<file path="config.mk">
export PLATFORM = ihp-sg13g2
export DESIGN_NAME = seg7_scan_counter_flat
export DESIGN_NICKNAME = d
export VERILOG_FILES = /design/src/rtl/seg7_scan_if.sv /design/src/rtl/seg7_scan_counter.sv /design/src/flat_wrapper.sv
export SDC_FILE = /design/constraint.sdc
export NUM_CORES = 1
export LEC_CHECK = 0
export ABC_CLOCK_PERIOD_IN_PS = 3400
export BUFFER_PORTS_ARGS = -buffer_cell sg13g2_buf_2
export CORE_MARGIN = 20
export CORE_UTILIZATION = 40
export CTS_BUF_LIST = sg13g2_buf_8
export DETAILED_ROUTE_END_ITERATION = 8
export PLACE_DENSITY_LB_ADDON = 0.25
export SETUP_SLACK_MARGIN = 0.3
export SKIP_CTS_REPAIR_TIMING = 1
export SLEW_MARGIN = 20
export SYNTH_ARGS = -nofsm -noshare
export SYNTH_HDL_FRONTEND = slang
export SYNTH_SLANG_ARGS = --single-unit
</file>
<file path="constraint.sdc">
create_clock -name clk -period 3.4 [get_ports clk]
set_input_delay 0.51 -clock clk [delete_from_list [all_inputs] [get_ports clk]]
set_output_delay 0.51 -clock clk [all_outputs]
set_load 0.05 [all_outputs]
</file>
<file path="src/rtl/seg7_scan_if.sv">
// Bundle of the count-control inputs and display/count outputs of seg7_scan_counter.
// The master drives the controls; the slave (the counter) drives the display and count.
interface seg7_scan_if #(
    parameter int unsigned DIGITS = 4
);
    logic                  ena;
    logic [1:0]            mode;
    logic [4*DIGITS-1:0]   load_val;
    logic [6:0]            segments;
    logic                  dp;
    logic [DIGITS-1:0]     digit_sel;
    logic [4*DIGITS-1:0]   count;
    logic                  wrap;

    modport master (
        output ena, mode, load_val,
        input  segments, dp, digit_sel, count, wrap
    );

    modport slave (
        input  ena, mode, load_val,
        output segments, dp, digit_sel, count, wrap
    );
endinterface

</file>
<file path="src/rtl/seg7_scan_counter.sv">
// N-digit BCD up/down/load counter with a time-multiplexed seven-segment scan,
// leading-zero blanking and selectable common-anode output polarity.
module seg7_scan_counter #(
    parameter int unsigned DIGITS       = 4,
    parameter int unsigned TICK_DIV     = 1000,
    parameter int unsigned SCAN_DIV     = 256,
    parameter int unsigned LZB          = 1,
    parameter int unsigned COMMON_ANODE = 0
) (
    input logic       clk,
    input logic       rst_n,
    seg7_scan_if.slave bus
);
    localparam int unsigned PW = $clog2(TICK_DIV);
    localparam int unsigned SW = (SCAN_DIV > 1) ? $clog2(SCAN_DIV) : 1;
    localparam int unsigned IW = (DIGITS > 1) ? $clog2(DIGITS) : 1;
    localparam int unsigned CW = 4 * DIGITS;

    localparam logic [PW-1:0] PresMax = PW'(TICK_DIV - 1);
    localparam logic [SW-1:0] ScanMax = SW'(SCAN_DIV - 1);
    localparam logic [IW-1:0] IdxMax  = IW'(DIGITS - 1);

    localparam logic [1:0] ModeUp   = 2'b01;
    localparam logic [1:0] ModeDown = 2'b10;
    localparam logic [1:0] ModeLoad = 2'b11;

    logic [PW-1:0]     pres_q, pres_d;
    logic [CW-1:0]     count_q, count_d;
    logic              wrap_q, wrap_d;
    logic [SW-1:0]     scan_q, scan_d;
    logic [IW-1:0]     idx_q, idx_d;
    logic [6:0]        seg_q, seg_d;
    logic [DIGITS-1:0] sel_q, sel_d;
    logic              dp_q, dp_d;

    logic       counting, tick, carry;
    logic [3:0] nib;

    always_comb begin
        counting = bus.ena && (bus.mode == ModeUp || bus.mode == ModeDown);
        tick     = counting && (pres_q == PresMax);
        pres_d   = (counting && !tick) ? pres_q + 1'b1 : '0;
        count_d  = count_q;
        wrap_d   = 1'b0;
        carry    = 1'b1;
        nib      = 4'd0;
        if (tick) begin
            // Ripple carry/borrow: a digit changes only while all lower digits rolled over.
            for (int i = 0; i < DIGITS; i++) begin
                nib = count_q[4*i +: 4];
                if (carry) begin
                    if (bus.mode == ModeUp) begin
                        if (nib == 4'd9) nib = 4'd0;
                        else begin
                            nib   = nib + 4'd1;
                            carry = 1'b0;
                        end
                    end else begin
                        if (nib == 4'd0) nib = 4'd9;
                        else begin
                            nib   = nib - 4'd1;
                            carry = 1'b0;
                        end
                    end
                end
                count_d[4*i +: 4] = nib;
            end
            wrap_d = carry;
        end else if (bus.ena && bus.mode == ModeLoad) begin
            for (int i = 0; i < DIGITS; i++) begin
                nib               = bus.load_val[4*i +: 4];
                count_d[4*i +: 4] = (nib > 4'd9) ? 4'd9 : nib;
            end
        end
    end

    always_comb begin
        scan_d = (scan_q == ScanMax) ? '0 : scan_q + 1'b1;
        idx_d  = idx_q;
        if (scan_q == ScanMax) idx_d = (idx_q == IdxMax) ? '0 : idx_q + 1'b1;
    end

    logic [3:0] digit;
    logic       upper_zero, blank;
    logic [6:0] pattern;

    always_comb begin
        digit      = 4'd0;
        upper_zero = 1'b1;
        for (int i = 0; i < DIGITS; i++) begin
            if (IW'(i) == idx_q) digit = count_q[4*i +: 4];
            if (IW'(i) >= idx_q && count_q[4*i +: 4] != 4'd0) upper_zero = 1'b0;
        end
        blank = (LZB != 0) && (idx_q != '0) && upper_zero;
        case (digit)
            4'd0:    pattern = 7'h3F;
            4'd1:    pattern = 7'h06;
            4'd2:    pattern = 7'h5B;
            4'd3:    pattern = 7'h4F;
            4'd4:    pattern = 7'h66;
            4'd5:    pattern = 7'h6D;
            4'd6:    pattern = 7'h7D;
            4'd7:    pattern = 7'h07;
            4'd8:    pattern = 7'h7F;
            4'd9:    pattern = 7'h6F;
            default: pattern = 7'h00;
        endcase
        seg_d = blank ? 7'h00 : pattern;
        sel_d = DIGITS'(1) << idx_q;
        dp_d  = !blank && (bus.mode == ModeDown);
    end

    always_ff @(posedge clk or negedge rst_n) begin
        if (!rst_n) begin
            pres_q  <= '0;
            count_q <= '0;
            wrap_q  <= 1'b0;
            scan_q  <= '0;
            idx_q   <= '0;
            seg_q   <= 7'h3F;
            sel_q   <= DIGITS'(1);
            dp_q    <= 1'b0;
        end else begin
            pres_q  <= pres_d;
            count_q <= count_d;
            wrap_q  <= wrap_d;
            scan_q  <= scan_d;
            idx_q   <= idx_d;
            seg_q   <= seg_d;
            sel_q   <= sel_d;
            dp_q    <= dp_d;
        end
    end

    assign bus.segments  = (COMMON_ANODE != 0) ? ~seg_q : seg_q;
    assign bus.digit_sel = (COMMON_ANODE != 0) ? ~sel_q : sel_q;
    assign bus.dp        = (COMMON_ANODE != 0) ? ~dp_q : dp_q;
    assign bus.count     = count_q;
    assign bus.wrap      = wrap_q;
endmodule

</file>
<file path="src/flat_wrapper.sv">
// flat-port wrapper written by rule: the top's interface ports become plain ports
module seg7_scan_counter_flat 
#(
    parameter int unsigned DIGITS       = 4,
    parameter int unsigned TICK_DIV     = 1000,
    parameter int unsigned SCAN_DIV     = 256,
    parameter int unsigned LZB          = 1,
    parameter int unsigned COMMON_ANODE = 0
)
  (clk, rst_n, bus_ena, bus_mode, bus_load_val, bus_segments, bus_dp, bus_digit_sel, bus_count, bus_wrap);
  seg7_scan_if #(.DIGITS(DIGITS)) bus_i ();
  input logic clk;
  input logic rst_n;
  input wire logic [$bits(bus_i.ena)-1:0] bus_ena;
  input wire logic [$bits(bus_i.mode)-1:0] bus_mode;
  input wire logic [$bits(bus_i.load_val)-1:0] bus_load_val;
  output wire logic [$bits(bus_i.segments)-1:0] bus_segments;
  output wire logic [$bits(bus_i.dp)-1:0] bus_dp;
  output wire logic [$bits(bus_i.digit_sel)-1:0] bus_digit_sel;
  output wire logic [$bits(bus_i.count)-1:0] bus_count;
  output wire logic [$bits(bus_i.wrap)-1:0] bus_wrap;
  assign bus_i.ena = bus_ena;
  assign bus_i.mode = bus_mode;
  assign bus_i.load_val = bus_load_val;
  assign bus_segments = bus_i.segments;
  assign bus_dp = bus_i.dp;
  assign bus_digit_sel = bus_i.digit_sel;
  assign bus_count = bus_i.count;
  assign bus_wrap = bus_i.wrap;
  seg7_scan_counter #(.DIGITS(DIGITS), .TICK_DIV(TICK_DIV), .SCAN_DIV(SCAN_DIV), .LZB(LZB), .COMMON_ANODE(COMMON_ANODE)) u_core (.clk(clk), .rst_n(rst_n), .bus(bus_i));
endmodule
</file>
<file path="ihp-sg13g2_excerpts/config.mk">
# Some lines of ihp-sg13g2/config.mk
# A value set with ?= is a default, which the design's own settings replace.
export DONT_USE_CELLS += \
sg13g2_lgcp_1 \
sg13g2_sighold \
sg13g2_slgcp_1 \
sg13g2_dfrbp_2
export IO_PLACER_V ?= Metal2
export IO_PLACER_H ?= Metal3
export MIN_ROUTING_LAYER    ?= Metal2
export MAX_ROUTING_LAYER    ?= Metal5
</file>
<file path="ihp-sg13g2_excerpts/tech.lef">
# Some lines of ihp-sg13g2/lef/sg13g2_tech.lef
LAYER Metal1
  TYPE ROUTING ;
  DIRECTION HORIZONTAL ;
  PITCH 0.42 ;
  WIDTH 0.16 ;
END Metal1
LAYER Metal2
  TYPE ROUTING ;
  DIRECTION VERTICAL ;
  PITCH 0.48 ;
  WIDTH 0.20 ;
END Metal2
LAYER Metal3
  TYPE ROUTING ;
  DIRECTION HORIZONTAL ;
  PITCH 0.42 ;
  WIDTH 0.20 ;
END Metal3
LAYER Metal4
  TYPE ROUTING ;
  DIRECTION VERTICAL ;
  PITCH 0.48 ;
  WIDTH 0.20 ;
END Metal4
LAYER Metal5
  TYPE ROUTING ;
  DIRECTION HORIZONTAL ;
  PITCH 0.42 ;
  WIDTH 0.20 ;
END Metal5
# Some lines of ihp-sg13g2/lef/sg13g2_stdcell.lef
SITE CoreSite
  CLASS CORE ;
  SIZE 0.48 BY 3.78 ;
END CoreSite
</file>
<file path="ihp-sg13g2_excerpts/setRC.tcl">
# Some lines of ihp-sg13g2/setRC.tcl
# kohm/um and pF/um, for estimates until the routed wires are extracted.
set_layer_rc -layer Metal2 -resistance 2.53519E-03 -capacitance 1.69121E-04
set_layer_rc -layer Metal3 -resistance 1.54329E-03 -capacitance 1.82832E-04
set_layer_rc -layer Metal4 -resistance 6.31424E-04 -capacitance 1.66454E-04
set_layer_rc -layer Metal5 -resistance 6.84051E-04 -capacitance 8.57431E-05
set_wire_rc -signal -resistance 2.07259E-03 -capacitance 1.73072E-04
set_wire_rc -clock -resistance 2.48603E-03 -capacitance 1.44812E-04
</file>
<file path="ihp-sg13g2_excerpts/cells.lib">
/* Parts of the Liberty data used for synthesis and timing (excerpt, values as in the source).
   Cells: for some kinds of gate, the type with the most total area after synthesis (run 1). Some
   cells of the worst setup path after layout (run 1) are included. Delay tables are given for some
   arcs of that path, cut to the rows and columns near its slews and loads. Of an arc's conditions,
   only those that set its delay on the path are kept. Everything else is left out. */
/* ihp-sg13g2/lib/sg13g2_stdcell_typ_1p20V_25C.lib */
library (sg13g2_stdcell_typ_1p20V_25C) {
  delay_model : table_lookup;
  capacitive_load_unit (1,pf);
  leakage_power_unit : "1pW";
  time_unit : "1ns";
  voltage_unit : "1V";
  nom_temperature : 25;
  nom_voltage : 1.2;
  operating_conditions (sg13g2_stdcell_typ_1p20V_25C) {
    process : 1;
    temperature : 25;
    voltage : 1.2;
  }
  lu_table_template (TIMING_DELAY_7x7ds1) {
    variable_1 : input_net_transition;
    variable_2 : total_output_net_capacitance;
  }
  cell (sg13g2_a21o_1) {
    area : 12.7008;
    pin (X) {
      direction : "output";
      function : "((A1*A2)+B1)";
      timing () {
        related_pin : "B1";
        timing_sense : positive_unate;
        timing_type : combinational;
        when : "(A1 * !A2)";
        cell_fall (TIMING_DELAY_7x7ds1) {
          index_1 ("0.0186, 0.0966");
          index_2 ("0.001, 0.0234, 0.039");
          values ( \
            "0.0901402, 0.154753, 0.190701", \
            "0.12255, 0.187535, 0.223801" \
          );
        }
      }
    }
    pin (A1) {
      direction : "input";
      capacitance : 0.00271758;
      rise_capacitance : 0.00270998;
      fall_capacitance : 0.00272519;
    }
    pin (A2) {
      direction : "input";
      capacitance : 0.00280734;
      rise_capacitance : 0.00285139;
      fall_capacitance : 0.00276328;
    }
    pin (B1) {
      direction : "input";
      capacitance : 0.00263163;
      rise_capacitance : 0.00269596;
      fall_capacitance : 0.00256731;
    }
  }
  cell (sg13g2_buf_1) {
    area : 7.2576;
    pin (X) {
      direction : "output";
      function : "A";
      timing () {
        related_pin : "A";
        timing_sense : positive_unate;
        timing_type : combinational;
        cell_rise (TIMING_DELAY_7x7ds1) {
          index_1 ("0.0966, 0.174, 0.3294");
          index_2 ("0.0234, 0.039");
          values ( \
            "0.149228, 0.192875", \
            "0.170779, 0.214343", \
            "0.202704, 0.246186" \
          );
        }
      }
    }
    pin (A) {
      direction : "input";
      capacitance : 0.00226339;
      rise_capacitance : 0.00229273;
      fall_capacitance : 0.00223405;
    }
  }
  cell (sg13g2_dfrbpq_1) {
    area : 48.9888;
    cell_leakage_power : 510.516;
    pin (Q) {
      direction : "output";
      function : "IQ";
    }
    pin (CLK) {
      direction : "input";
      capacitance : 0.00276968;
      rise_capacitance : 0.00296935;
      fall_capacitance : 0.00253673;
    }
    pin (D) {
      direction : "input";
      capacitance : 0.00141962;
      rise_capacitance : 0.00140953;
      fall_capacitance : 0.00142972;
    }
    pin (RESET_B) {
      direction : "input";
      capacitance : 0.00508666;
      rise_capacitance : 0.00509659;
      fall_capacitance : 0.00507838;
    }
    ff (IQ,IQN) {
      clear : "RESET_B'";
      clocked_on : "CLK";
      next_state : "D";
    }
  }
  cell (sg13g2_mux2_1) {
    area : 18.144;
    cell_leakage_power : 246.339;
    pin (X) {
      direction : "output";
      function : "(!S*A0)+(S*A1)";
      timing () {
        related_pin : "A1";
        timing_sense : positive_unate;
        timing_type : combinational;
        cell_fall (TIMING_DELAY_7x7ds1) {
          index_1 ("0.0186, 0.0966");
          index_2 ("0.001, 0.0234");
          values ( \
            "0.0969935, 0.171768", \
            "0.128675, 0.204437" \
          );
        }
      }
    }
    pin (A0) {
      direction : "input";
      capacitance : 0.00278055;
      rise_capacitance : 0.00282301;
      fall_capacitance : 0.00273808;
    }
    pin (A1) {
      direction : "input";
      capacitance : 0.00288461;
      rise_capacitance : 0.0029269;
      fall_capacitance : 0.00284232;
    }
    pin (S) {
      direction : "input";
      capacitance : 0.00505031;
      rise_capacitance : 0.00509659;
      fall_capacitance : 0.00500403;
    }
  }
  cell (sg13g2_nand4_1) {
    area : 10.8864;
    pin (Y) {
      direction : "output";
      function : "!(A*B*C*D)";
      timing () {
        related_pin : "C";
        timing_sense : negative_unate;
        timing_type : combinational;
        cell_fall (TIMING_DELAY_7x7ds1) {
          index_1 ("0.0966, 0.174, 0.3294");
          index_2 ("0.001, 0.0234, 0.039");
          values ( \
            "0.10484, 0.287102, 0.410026", \
            "0.122763, 0.31317, 0.436788", \
            "0.149237, 0.359991, 0.487556" \
          );
        }
      }
    }
    pin (A) {
      direction : "input";
      capacitance : 0.00287103;
      rise_capacitance : 0.00290247;
      fall_capacitance : 0.00283958;
    }
    pin (B) {
      direction : "input";
      capacitance : 0.00301034;
      rise_capacitance : 0.00310698;
      fall_capacitance : 0.00291369;
    }
    pin (C) {
      direction : "input";
      capacitance : 0.00302907;
      rise_capacitance : 0.00313842;
      fall_capacitance : 0.00291972;
    }
    pin (D) {
      direction : "input";
      capacitance : 0.00299934;
      rise_capacitance : 0.00312127;
      fall_capacitance : 0.00287742;
    }
  }
  cell (sg13g2_nor2_1) {
    area : 7.2576;
    pin (Y) {
      direction : "output";
      function : "!(A+B)";
      timing () {
        related_pin : "B";
        timing_sense : negative_unate;
        timing_type : combinational;
        cell_rise (TIMING_DELAY_7x7ds1) {
          index_1 ("0.174, 0.3294, 0.6408");
          index_2 ("0.0234, 0.039, 0.0648");
          values ( \
            "0.236449, 0.327929, 0.476635", \
            "0.294866, 0.395804, 0.54924", \
            "0.382659, 0.507416, 0.682432" \
          );
        }
      }
    }
    pin (A) {
      direction : "input";
      capacitance : 0.00304068;
      rise_capacitance : 0.00301218;
      fall_capacitance : 0.00306918;
    }
    pin (B) {
      direction : "input";
      capacitance : 0.00291906;
      rise_capacitance : 0.00299277;
      fall_capacitance : 0.00284534;
    }
  }
  cell (sg13g2_o21ai_1) {
    area : 9.072;
    cell_leakage_power : 126.64;
    pin (Y) {
      direction : "output";
      function : "!((A1+A2)*B1)";
    }
    pin (A1) {
      direction : "input";
      capacitance : 0.00337155;
      rise_capacitance : 0.00346418;
      fall_capacitance : 0.00327892;
    }
    pin (A2) {
      direction : "input";
      capacitance : 0.0033406;
      rise_capacitance : 0.00352754;
      fall_capacitance : 0.00315366;
    }
    pin (B1) {
      direction : "input";
      capacitance : 0.00320963;
      rise_capacitance : 0.00329962;
      fall_capacitance : 0.00311964;
    }
  }
  cell (sg13g2_xnor2_1) {
    area : 14.5152;
    cell_leakage_power : 194.767;
    pin (Y) {
      direction : "output";
      function : "!(A^B)";
    }
    pin (A) {
      direction : "input";
      capacitance : 0.00562179;
      rise_capacitance : 0.00565498;
      fall_capacitance : 0.0055886;
    }
    pin (B) {
      direction : "input";
      capacitance : 0.00508831;
      rise_capacitance : 0.00510961;
      fall_capacitance : 0.00506701;
    }
  }
  cell (sg13g2_xor2_1) {
    area : 14.5152;
    pin (X) {
      direction : "output";
      function : "(A^B)";
      timing () {
        related_pin : "A";
        timing_sense : positive_unate;
        timing_type : combinational;
        when : "!B";
        cell_rise (TIMING_DELAY_7x7ds1) {
          index_1 ("0.0186, 0.0966, 0.174");
          index_2 ("0.001, 0.0234");
          values ( \
            "0.0718354, 0.20564", \
            "0.108702, 0.241829", \
            "0.133612, 0.266107" \
          );
        }
      }
    }
    pin (A) {
      direction : "input";
      capacitance : 0.00574527;
      rise_capacitance : 0.00581365;
      fall_capacitance : 0.00567688;
    }
    pin (B) {
      direction : "input";
      capacitance : 0.00513561;
      rise_capacitance : 0.00521677;
      fall_capacitance : 0.00505445;
    }
  }
}
</file>
# Word-level counts from Yosys, hierarchy flattened
# Memories as Yosys holds them, arrays and structs flattened.
# Index checks and enable logic that the tools add are counted.
[word_totals]
latchBits = 0
memories = 1
regBits = 49
out_inout_bits = 29
mem_bits_ro = 112
ramBits = 0
input_bits = 21
[op_classes]
n_eq_ne = 16
multipliers = 0
n_bitwise = 0
mux = 52
div_mod_pow = 0
order_cmp = 7
reduce_logical = 26
n_shift = 1
addsub = 11
[memory_table]
columns = ["name", "words", "width", "rd", "rd_ports_with_merged_regs", "wr", "line", "rtl"]
rows = [
  ["(name not given)", 16, 7, 1, 0, 0, "seg7_scan_counter.sv:95", "case (digit)"],
]
[ops]
columns = ["cell", "n"]
rows = [
  ["2-to-1 mux 4 bit", 23],
  ["2-to-1 mux 16 bit", 2],
  ["2-to-1 mux 1 bit", 23],
  ["adder 4 x 1 -> 4 bit, second input constant", 4],
  ["== test 4 bit, second input constant", 4],
  ["greater-than comparator 4 bit, second input constant", 4],
  ["zero test 4 bit", 4],
  ["nonzero test 4 bit", 4],
  ["subtractor 4 x 1 -> 4 bit, second input constant", 4],
  ["adder 10 x 1 -> 10 bit, second input constant", 1],
  ["== test 10 bit, second input constant", 1],
  ["2-to-1 mux 10 bit", 1],
  ["logical AND 1 bit", 9],
  ["adder 8 x 1 -> 8 bit, second input constant", 1],
  ["== test 8 bit, second input constant", 1],
  ["2-to-1 mux 8 bit", 1],
  ["2-to-1 mux 7 bit", 1],
  ["== test 2 bit, second input constant", 3],
  ["!= test 2 bit, second input constant", 3],
  ["AND reduction 2 bit", 3],
  ["== test 2 bit, first input constant", 2],
  ["greater-or-equal comparator 1 x 2 -> 1 bit, first input constant", 2],
  ["nonzero test 2 bit", 2],
  ["left shift 1 x 2 -> 4 bit, first input constant", 1],
  ["8 further kinds", 9],
]

# Logic depth before layout (Yosys ltp)
# Gate-level depths: netlist (run 1).
[logic_depth]
word_depth = 11
depth_mapped = 8
ltp_nobuf = 6

# Worst setup path before layout (run 1)
# OpenSTA, ideal clock, no wires.
[synth_timing]
path_kind = "input-to-reg"
startpoint = "input bus_mode[0]"
endpoint = "register u_core.count_q[15] (netlist: u_core.bus.count[15])"
t_arrival_ns = 1.404
cell_stages = 8
setup_slack_ns = 1.874
setup_ns = 0.122
path_buffers = 2
path_cell_list = "nor2b_1 > buf_1 > buf_1 > nor2_1 > a22oi_1 > o21ai_1 > mux2_1 > mux2_1"
[synth_between]
elab_chain_len = 9
elab_cells_between_ends = 21
[synth_rtl]
columns = ["element", "line", "rtl"]
rows = [
  ["from (decl)", "flat_wrapper.sv:15", "input wire logic [$bits(bus_i.mode)-1:0] bus_mode;"],
  ["== test 2 x 1 -> 1 bit", "seg7_scan_counter.sv:40, seg7_scan_counter.sv:52", ""],
  ["2-to-1 mux 1 bit", "seg7_scan_counter.sv:52", "if (bus.mode == ModeUp) begin"],
  ["2-to-1 mux 1 bit", "seg7_scan_counter.sv:47", "if (tick) begin"],
  ["2-to-1 mux 1 bit", "seg7_scan_counter.sv:51", "if (carry) begin"],
  ["2-to-1 mux 1 bit", "seg7_scan_counter.sv:47", ""],
  ["2-to-1 mux 1 bit", "seg7_scan_counter.sv:51", ""],
  ["2-to-1 mux 1 bit", "seg7_scan_counter.sv:47", ""],
  ["!= test 2 bit (no source line)", "--", ""],
  ["AND reduction 2 bit (no source line)", "--", ""],
  ["to (signal assigned)", "seg7_scan_counter.sv:125", "count_q <= count_d;"],
  ["to (decl)", "seg7_scan_counter.sv:28", "logic [CW-1:0] count_q, count_d;"],
]
# Parallel ways exist; a longest one is shown, timed or not. The select of a mux whose other input is x is not followed.
# A chain may end at the register's enable or synchronous reset.

# Worst setup path in the final report (run 1)
[layout_timing]
startpoint = "input bus_mode[0]"
endpoint = "register u_core.count_q[5] (netlist: u_core.bus.count[5])"
[layout_between]
elab_chain_len = 6
elab_cells_between_ends = 15
[layout_rtl]
columns = ["element", "line", "rtl"]
rows = [
  ["== test 2 x 1 -> 1 bit or == test 2 bit (tied branches)", "seg7_scan_counter.sv:40, seg7_scan_counter.sv:52", ""],
  ["logical OR 1 bit", "seg7_scan_counter.sv:40", "counting = bus.ena && (bus.mode == ModeUp || bus.mode == ModeDown);"],
  ["logical AND 1 bit", "seg7_scan_counter.sv:40", ""],
  ["logical AND 1 bit", "seg7_scan_counter.sv:41", "tick = counting && (pres_q == PresMax);"],
  ["!= test 2 bit (no source line) or nonzero test 2 bit (tied branches)", "--", ""],
  ["AND reduction 2 bit (no source line)", "--", ""],
]
# Parallel ways exist; a longest one is shown, timed or not. The select of a mux whose other input is x is not followed.

# Use of the excerpt's cells after synthesis (run 1)
[synth_cell_usage]
columns = ["cell", "n", "total_area_um2"]
rows = [
  ["dfrbpq_1", 49, 2400.5],
  ["mux2_1", 25, 453.6],
  ["o21ai_1", 36, 326.6],
  ["xnor2_1", 17, 246.8],
  ["nor2_1", 29, 210.5],
  ["buf_1", 22, 159.7],
  ["xor2_1", 5, 72.6],
  ["nand4_1", 4, 43.5],
  ["a21o_1", 1, 12.7],
  ["other types (24)", 178, 1705.4],
  ["all cells", 366, 5631.8],
]

# Cell delays on the worst setup path of the routed design (run 1)
# With extracted wires. A load is pins plus wire; the timer also models wire resistance, so a delay can differ from the table's value at that load.
[layout_path_start]
path_kind = "input-to-reg"
port_arrival_ns = 0.5100
[layout_arcs]
columns = ["cell", "arc", "edge_in_out", "wire_delay_in_ns", "input_slew_ns", "load_cap_pF", "arc_delay_ns", "out_arrival_ns"]
rows = [
  ["buf_2", "A -> X", "rise -> rise", 0.0000, 0.0001, 0.0219, 0.0789, 0.5890],
  ["xor2_1", "A -> X", "rise -> rise", 0.0001, 0.0536, 0.0087, 0.1345, 0.7236],
  ["nand4_1", "C -> Y", "rise -> fall", 0.0001, 0.0979, 0.0149, 0.2180, 0.9417],
  ["nor2_1", "B -> Y", "fall -> rise", 0.0001, 0.1976, 0.0298, 0.2835, 1.2253],
  ["buf_1", "A -> X", "rise -> rise", 0.0002, 0.2819, 0.0350, 0.2246, 1.4502],
  ["buf_1", "A -> X", "rise -> rise", 0.0009, 0.1490, 0.0338, 0.1925, 1.6436],
  ["nor3_1", "C -> Y", "rise -> fall", 0.0004, 0.1436, 0.0035, 0.0645, 1.7085],
  ["a21o_1", "B1 -> X", "fall -> fall", 0.0000, 0.0428, 0.0037, 0.1080, 1.8166],
  ["mux2_1", "A1 -> X", "fall -> fall", 0.0000, 0.0292, 0.0026, 0.1066, 1.9232],
]
[layout_capture]
t_arrival_ns = 1.9232
required_ns = 3.4621
setup_slack_ns = 1.5389

==> out/results.ini, run 1 <==
[status]
outcome = finished, final reports clean

[global_routing]
track_usage = 0.0564
grt_remaining_overflow = 0
grt_pass1_wl_um = 16700
grt_start_max_net_pins = 9
antenna_found_initial = 0
grt_pass1_vias = 2809

[layout]
multi_input_area_um2 = 2880
final_cell_mix = buf_2, dfrbpq_1, buf_1
n_antenna_cell = 0
fillers = 832
nets = 459
final_util = 0.477
register_area_um2 = 2400
area_delta_synth_final_pct = 13.5
drive_gt1_frac = 0.140

[route]
via_count = 2692
wl_per_cell_um = 23.1
drc_errors = 0
wl_metal2_um = 5350
avgViaCountPerCell = 6.08
wl_metal3_um = 4550
drt-initial-drc-count = 157
dr.pass1.iters = 4
ant_nets = 0
drt-total-wl_um = 10200
wl_metal4_um = 322

[worst_setup_path]
worst_ep_arrival_time_ps = 1920
critPathMaxStageDelay_ps = 280
critPathMostFrequentCell = buf_1
cp-start-kind = input port
cp_slowest_cell = nor2_1
crit_required_ps = 3460
path_cells = buf_2 -> xor2_1 -> nand4_1 -> nor2_1 -> buf_1 -> buf_1 -> nor3_1 -> a21o_1 -> mux2_1
critPathBufInv = 3
critical_path_class = in -> reg
worstSetupEndpointType = flop
critical_path.top_delay_family = simple AND/OR/NAND/NOR gates
crit_path_max_fanout = 8

[timing]
setup_viol = 0
slew_viol_final = 0
max_slew_margin = 0.866
clock_skew_ps = 5.21
tns_ps = 0
hold_violations = 0
fmax_ghz = 0.537
drv_fanout = 0
fin_crit_ps = 1860
rsz0062_at_grt = false
layout_worst_path_cycle_share = 0.547
worst_pin_slew_ps = 336

[yosys]
netlist_instances = 366
yosysWarningCount = 1
ys_seq_area_frac = 0.426
syn_nets = 387
synth_cell_types = 33
netlist_area_um2 = 5630
syn_area_per_cell_um2 = 15.4
ys_ff_latch = 49

[floorplan]
die_y_um = 159
fp-row-count = 30
taps = 0
die_width_um = 159
core_um2 = 13400
die_area_um2 = 25200
io_pins = 50
initial_core_util = 0.421

[placement]
place_congestion = 0.521
port_buffers = 49
place_hpwl_um = 7870

[cts]
root_buffer = buf_8
numCtsBuffers = 9
clock_path_buffers = 2
clk_latency_ps = 180
clk_pin_slew_ps = 30
cts_tree = built
htreeDepth = 3
cts.sinks = 49

[power_and_ir_drop]
p_leak_nw = 461
seq_power_share = 0.543
p_switching_uw = 419
vdd_drop_max_v = 0.00437
p_clk_frac = 0.221
pwr-share-comb = 0.236
p_per_area_nw_per_um2 = 251
p_int_mw = 1.19
swShare = 0.261

[worst_hold_path]
hp-class = reg -> reg

[job]
maxCapViolCount = 0

==> worst paths after layout <==
kind                                  start                    to  slack, ps  depth (start not counted)
setup / recovery                bus_mode[0]   u_core.bus.count[5]       1540                          9
max in group asynchronous             rst_n       u_core.idx_q[1]       2200                          4
setup reg to reg           u_core.pres_q[0]   u_core.bus.count[5]       1570                          8
min in group asynchronous             rst_n  u_core.bus.count[10]        510                          1
hold / removal             u_core.scan_q[1]      u_core.scan_q[1]        280                          1
hold reg to reg            u_core.scan_q[1]      u_core.scan_q[1]        280                          1
==> state kept, by name, summed over array words and instances (netlist names) <==
signal                cells
u_core.bus.segments       7
u_core.bus.wrap           1
u_core.bus.digit_sel      4
u_core.pres_q            10
u_core.bus.count         16
u_core.idx_q              2
u_core.scan_q             8
u_core.bus.dp             1
==> cells in the mapped netlist <==
master	instances	area [um^2]
a21o_1	1	12.7
a21oi_1	23	209
a221oi_1	5	72.6
a22oi_1	3	32.5
and2_1	10	90.7
and3_1	4	50.8
and3_2	1	12.7
and4_1	1	14.5
buf_1	22	160
buf_2	4	36.3
buf_8	1	23.6
dfrbpq_1	49	2400
inv_1	24	131
mux2_1	25	454
mux4_1	4	152
nand2_1	32	232
nand2b_1	7	63.5
nand2b_2	1	14.5
nand3_1	14	127
nand3b_1	3	38.1
nand4_1	4	43.5
nor2_1	29	210
nor2b_1	11	99.8
nor2b_2	1	12.7
nor3_1	15	136
nor4_1	4	43.5
nor4_2	1	21.8
o21ai_1	36	327
or2_1	7	63.5
or3_1	1	12.7
or4_1	1	14.5
xnor2_1	17	247
xor2_1	5	72.6
==> cells by family after synthesis <==
family	after synthesis	share of synthesized area
AO/OA/AOI/OAI	68	0.116
AND/OR/NAND/NOR	147	0.231
XOR/XNOR	22	0.0567
multiplexers	29	0.108
buffers and inverters	51	0.0622
flip-flops	49	0.426
==> power groups by stage <==
stage | Combinational, mW | Clock (mW) | Sequential [mW]
2_1_floorplan | 0.225 | 0 | 0.926
3_3_place_gp | 0.378 | 0 | 0.879
3_5_place_dp | 0.381 | 0 | 0.880
4_1_cts | 0.383 | 0.366 | 0.873
5_1_grt | 0.414 | 0.389 | 0.877
6_report | 0.380 | 0.354 | 0.872
==> layer usage <==
metal,vias to the layer above,track usage,part of all wire
Metal1,1435,-,-
Metal2,1204,0.141,0.52
Metal3,53,0.0898,0.45
Metal4,0,0.00125,0.031
Metal5,-,0,0
==> worst register-to-register path, stage delays in order (launching register included) <==
cell and delay, ps:
dfrbpq_1 210, and3_2 170, nand4_1 310, nor2_1 320
buf_1 220, buf_1 190, nor3_1 60, a21o_1 110
mux2_1 110
==> layout make-up <==
cell class	count	share of cell area
multi-input cells	266	0.451
flip-flops and latches	49	0.376
repair buffers	88	0.114
clock buffers	9	0.0332
inverters	24	0.0204
clock inverters	7	0.00596
==> through the flow <==
| step | cells | power, mW | setup WS (ps) | instance area (um^2) | hold WS [ps] |
|---|---|---|---|---|---|
| after CTS | 443 | 1.62 | 1540 | 6390 | 281 |
| after detailed placement | 427 | 1.26 | 1350 | 6140 | 273 |
| after global placement | 427 | 1.26 | 1420 | 6140 | 269 |
| after floorplan | 366 | 1.15 | 1870 | 5630 | 259 |
| after global routing | 443 | 1.68 | 1440 | 6390 | 292 |
| final | 443 | 1.61 | 1540 | 6390 | 279 |
Note: power is estimated with default switching activity, not from simulation.
==> inputs of run 2 (changes only) <==
ABC_AREA = 1   (was not set)
ABC_CLOCK_PERIOD_IN_PS = 1810   (was 3400)
clock period = 1.81 ns   (was 3.4 ns; I/O delays follow)
==> out/results.ini, run 2 <==
[status]
outcome = finished, final reports clean  ; unchanged

[timing]
drv_fanout = 0  ; unchanged
slew_viol_final = 0  ; unchanged
fin_crit_ps = 1410
clock_skew_ps = 3.06  ; was 5.21 ps
hold_ws_ps = 243  ; was 279 ps
hold_violations = 0  ; unchanged
fmax_ghz = 0.711
setup_viol = 0  ; unchanged
tns_ps = 0  ; unchanged
worst_pin_slew_ps = 331  ; was 336 ps
max_slew_margin = 0.868  ; was 0.866
rsz0062_at_grt = false  ; unchanged
layout_worst_path_cycle_share = 0.777

[placement]
dp.cells = 497  ; was 427
place_hpwl_um = 8550  ; was 7870 um
place_congestion = 0.512  ; was 0.521
port_buffers = 49  ; unchanged

[cts]
clock_path_buffers = 2  ; unchanged
clk_pin_slew_ps = 30  ; about the same
root_buffer = buf_8  ; unchanged
numCtsBuffers = 9  ; unchanged
clk_latency_ps = 170  ; was 180 ps
cts.sinks = 49  ; unchanged
cts_tree = built  ; unchanged
htreeDepth = 3  ; unchanged

[global_routing]
grt_start_max_net_pins = 9  ; unchanged
use_metal3 = 0.0964  ; was 0.0898
track_usage = 0.0618  ; was 0.0564
grt_remaining_overflow = 0  ; unchanged
antenna_found_initial = 0  ; unchanged
grt_pass1_vias = 2821  ; was 2,809
grt.busiest_layer = Metal2  ; unchanged
global_route.usage.metal2 = 0.158  ; was 0.141
grt_pass1_wl_um = 17300  ; was 16,700 um
metal4_usage = 0.000378  ; was 0.00125

[route]
dr.pass1.iters = 4  ; unchanged
ant_nets = 0  ; unchanged
drt-initial-drc-count = 174  ; was 157
drc_errors = 0  ; unchanged
drt-total-wl_um = 10900  ; was 10,200 um
avgViaCountPerCell = 5.60  ; was 6.08
via_count = 2928  ; was 2,692
wl_per_cell_um = 20.8  ; was 23.1 um

[layout]
area_delta_synth_final_pct = 16.6  ; was 13.5%
final_cell_mix = nand2_1, inv_1, nand3_1  ; was buf_2, dfrbpq_1, buf_1
register_area_um2 = 2400  ; unchanged
n_antenna_cell = 0  ; unchanged
fillers = 833  ; was 832
largest_reg_flops = 16  ; unchanged
final_common_cell = nand2_1
drive_gt1_frac = 0.126  ; was 0.140
final_util = 0.482  ; was 0.477
nets = 539  ; was 459
multi_input_area_um2 = 2760  ; was 2880 um^2
final_cells = 523  ; was 443

[worst_setup_path]
r2r_slack_ps = 400  ; was 1570 ps
cp_slowest_cell = nor2_1  ; unchanged
r2r_start = u_core.pres_q[0]  ; unchanged
r2r_cells = 10  ; was 8
critical_path.top_delay_family = simple AND/OR/NAND/NOR gates  ; unchanged
r2r_end = u_core.bus.count[5]  ; unchanged
critPathBufInv = 2  ; was 3
cp-start-kind = flop  ; was input port
crit_path_max_fanout = 7  ; was 8
critical_path_class = reg -> reg  ; was in -> reg
crit_required_ps = 1870  ; was 3460 ps
worst_ep_arrival_time_ps = 1460  ; was 1920 ps
worstSetupEndpointType = flop  ; unchanged
critPathMostFrequentCell = nand2_1  ; was buf_1
critPathMaxStageDelay_ps = 270  ; was 280 ps
path_cells = nand3_1 -> buf_1 -> buf_1 -> nor2_1 -> nand2_1 -> nor2_1 -> nand3_1 -> nand2_1 -> nand2_1 -> nand2_1  ; was buf_2 -> xor2_1 -> nand4_1 -> nor2_1 -> buf_1 -> buf_1 -> nor3_1 -> a21o_1 -> mux2_1

[power_and_ir_drop]
p_per_area_nw_per_um2 = 452  ; was 251 nW/um^2
p_leak_nw = 446  ; was 461 nW
p_int_mw = 2.14  ; was 1.19 mW
seq_power_share = 0.572  ; was 0.543
vdd_drop_max_v = 0.00533  ; was 0.00437 V
swShare = 0.252  ; was 0.261
power_mw = 2.87  ; was 1.61 mW
p_switching_uw = 724  ; was 419 uW
p_clk_frac = 0.227  ; was 0.221
pwr-share-comb = 0.201  ; was 0.236

[job]
maxCapViolCount = 0  ; unchanged

[yosys]
synthTopCellsByArea = dfrbpq_1, nand2_1, nand3_1  ; was dfrbpq_1, mux2_1, o21ai_1
synthMuxAreaShare = 0  ; was 0.108
netlist_area_um2 = 5450  ; was 5630 um^2
ys_ff_latch = 49  ; unchanged
synth_area_leader_cell = dfrbpq_1  ; unchanged
synth_top_area_share = 0.441  ; was 0.426
yosys-top-cells-count = nand2_1, nand3_1, inv_1, dfrbpq_1, nor2_1  ; was dfrbpq_1, o21ai_1, nand2_1, nor2_1, mux2_1
syn_area_per_cell_um2 = 12.6  ; was 15.4 um^2
yosysMostFrequentCell = nand2_1  ; was dfrbpq_1
synth_cell_types = 21  ; was 33
synth_top_flop_cell = dfrbpq_1  ; unchanged
synth-compound-area-share = 0.0503  ; was 0.116
synth-simple-area-share = 0.416  ; was 0.231
synth_comb_area_leader = simple AND/OR/NAND/NOR gates  ; unchanged
ys_seq_area_frac = 0.441  ; was 0.426
synth_xor_xnor_area_share = 0.0373  ; was 0.0567
syn_nets = 453  ; was 387
yosysWarningCount = 1  ; unchanged
netlist_instances = 432  ; was 366

[floorplan]
initial_core_util = 0.414  ; was 0.421
fp-row-count = 30  ; unchanged
die_area_um2 = 24600  ; was 25,200 um^2
core_um2 = 13200  ; was 13,400 um^2
die_width_um = 157  ; was 159 um
die_y_um = 157  ; was 159 um
io_pins = 50  ; unchanged
taps = 0  ; unchanged

[worst_hold_path]
hp-class = in -> reg  ; was reg -> reg
worstHoldStart = bus_mode[0]  ; was u_core.scan_q[1]
hold_end = u_core.bus.dp  ; was u_core.scan_q[1]
min_delay_path_depth = 2  ; was 1

-- run 2: cell types whose count changed after synthesis, moves of 7 or more --
cell / previous run / this run
a21oi_1: 23 / 12
inv_1: 24 / 50
nand3_1: 14 / 53
nand2_1: 32 / 135
mux2_1: 25 / 0
nor2_1: 29 / 46
buf_1: 22 / 2
and2_1: 10 / 3
o21ai_1: 36 / 17
-- run 2: worst reg2reg max path, stage delays in order (launching register included) --
cell	delay (ps)
dfrbpq_1	210
nand3_1	190
buf_1	130
buf_1	80
nor2_1	60
nand2_1	60
nor2_1	270
nand3_1	150
nand2_1	60
nand2_1	50
nand2_1	30
-- run 2: cells by family (layout without fill, tap and decap cells) --
family	count (synthesis)	count (layout)
and+or+nand+nor	285	285
buffers and inverters	54	145
DFF	49	49
AOI/OAI and AO/OA	30	30
xor gates and xnor gates	14	14
-- run 2: metrics by stage --
step                setup slack [ps]  area, um^2
global placement                 293        6010
floorplan                        558        5450
detailed placement               238        6010
finish                           404        6350
CTS                              368        6270
global route                     260        6350
-- run 2: layout make-up --
| class | instances | share of cell area |
|---|---|---|
| multi-input combinational | 329 | 0.434 |
| sequential | 49 | 0.378 |
| timing repair buffer | 78 | 0.105 |
| inverter | 51 | 0.0440 |
| clock buffer | 9 | 0.0334 |
| clock inverter | 7 | 0.00600 |
-- run 2: how the worst max path moves through the flow --
stage                              startpoint  cells after the start  slack [ps]                   end
after detailed placement          bus_mode[1]                     10         240  u_core.bus.count[10]
after CTS                 u_core.bus.count[0]                      8         370   u_core.bus.count[5]
after floorplan           u_core.bus.count[0]                      8         560   u_core.bus.count[6]
final                        u_core.pres_q[0]                     10         400   u_core.bus.count[5]
after global routing         u_core.pres_q[0]                     10         260   u_core.bus.count[5]
after global placement            bus_mode[1]                     10         290  u_core.bus.count[10]
-- run 2: routing by layer --
layer	wire length, um	vias up	part of all wire
Metal5	0	-	0
Metal4	387	0	0.036
Metal3	4690	65	0.43
Metal2	5820	1278	0.53
Metal1	-	1585	-
-- run 2: power groups by stage --
| stage | logic [mW] | clock network, mW | registers [mW] |
|---|---|---|---|
| 2_1_floorplan | 0.312 | 0 | 1.73 |
| 3_3_place_gp | 0.573 | 0 | 1.65 |
| 3_5_place_dp | 0.576 | 0 | 1.65 |
| 4_1_cts | 0.578 | 0.668 | 1.64 |
| 5_1_grt | 0.634 | 0.708 | 1.65 |
| 6_report | 0.577 | 0.650 | 1.64 |
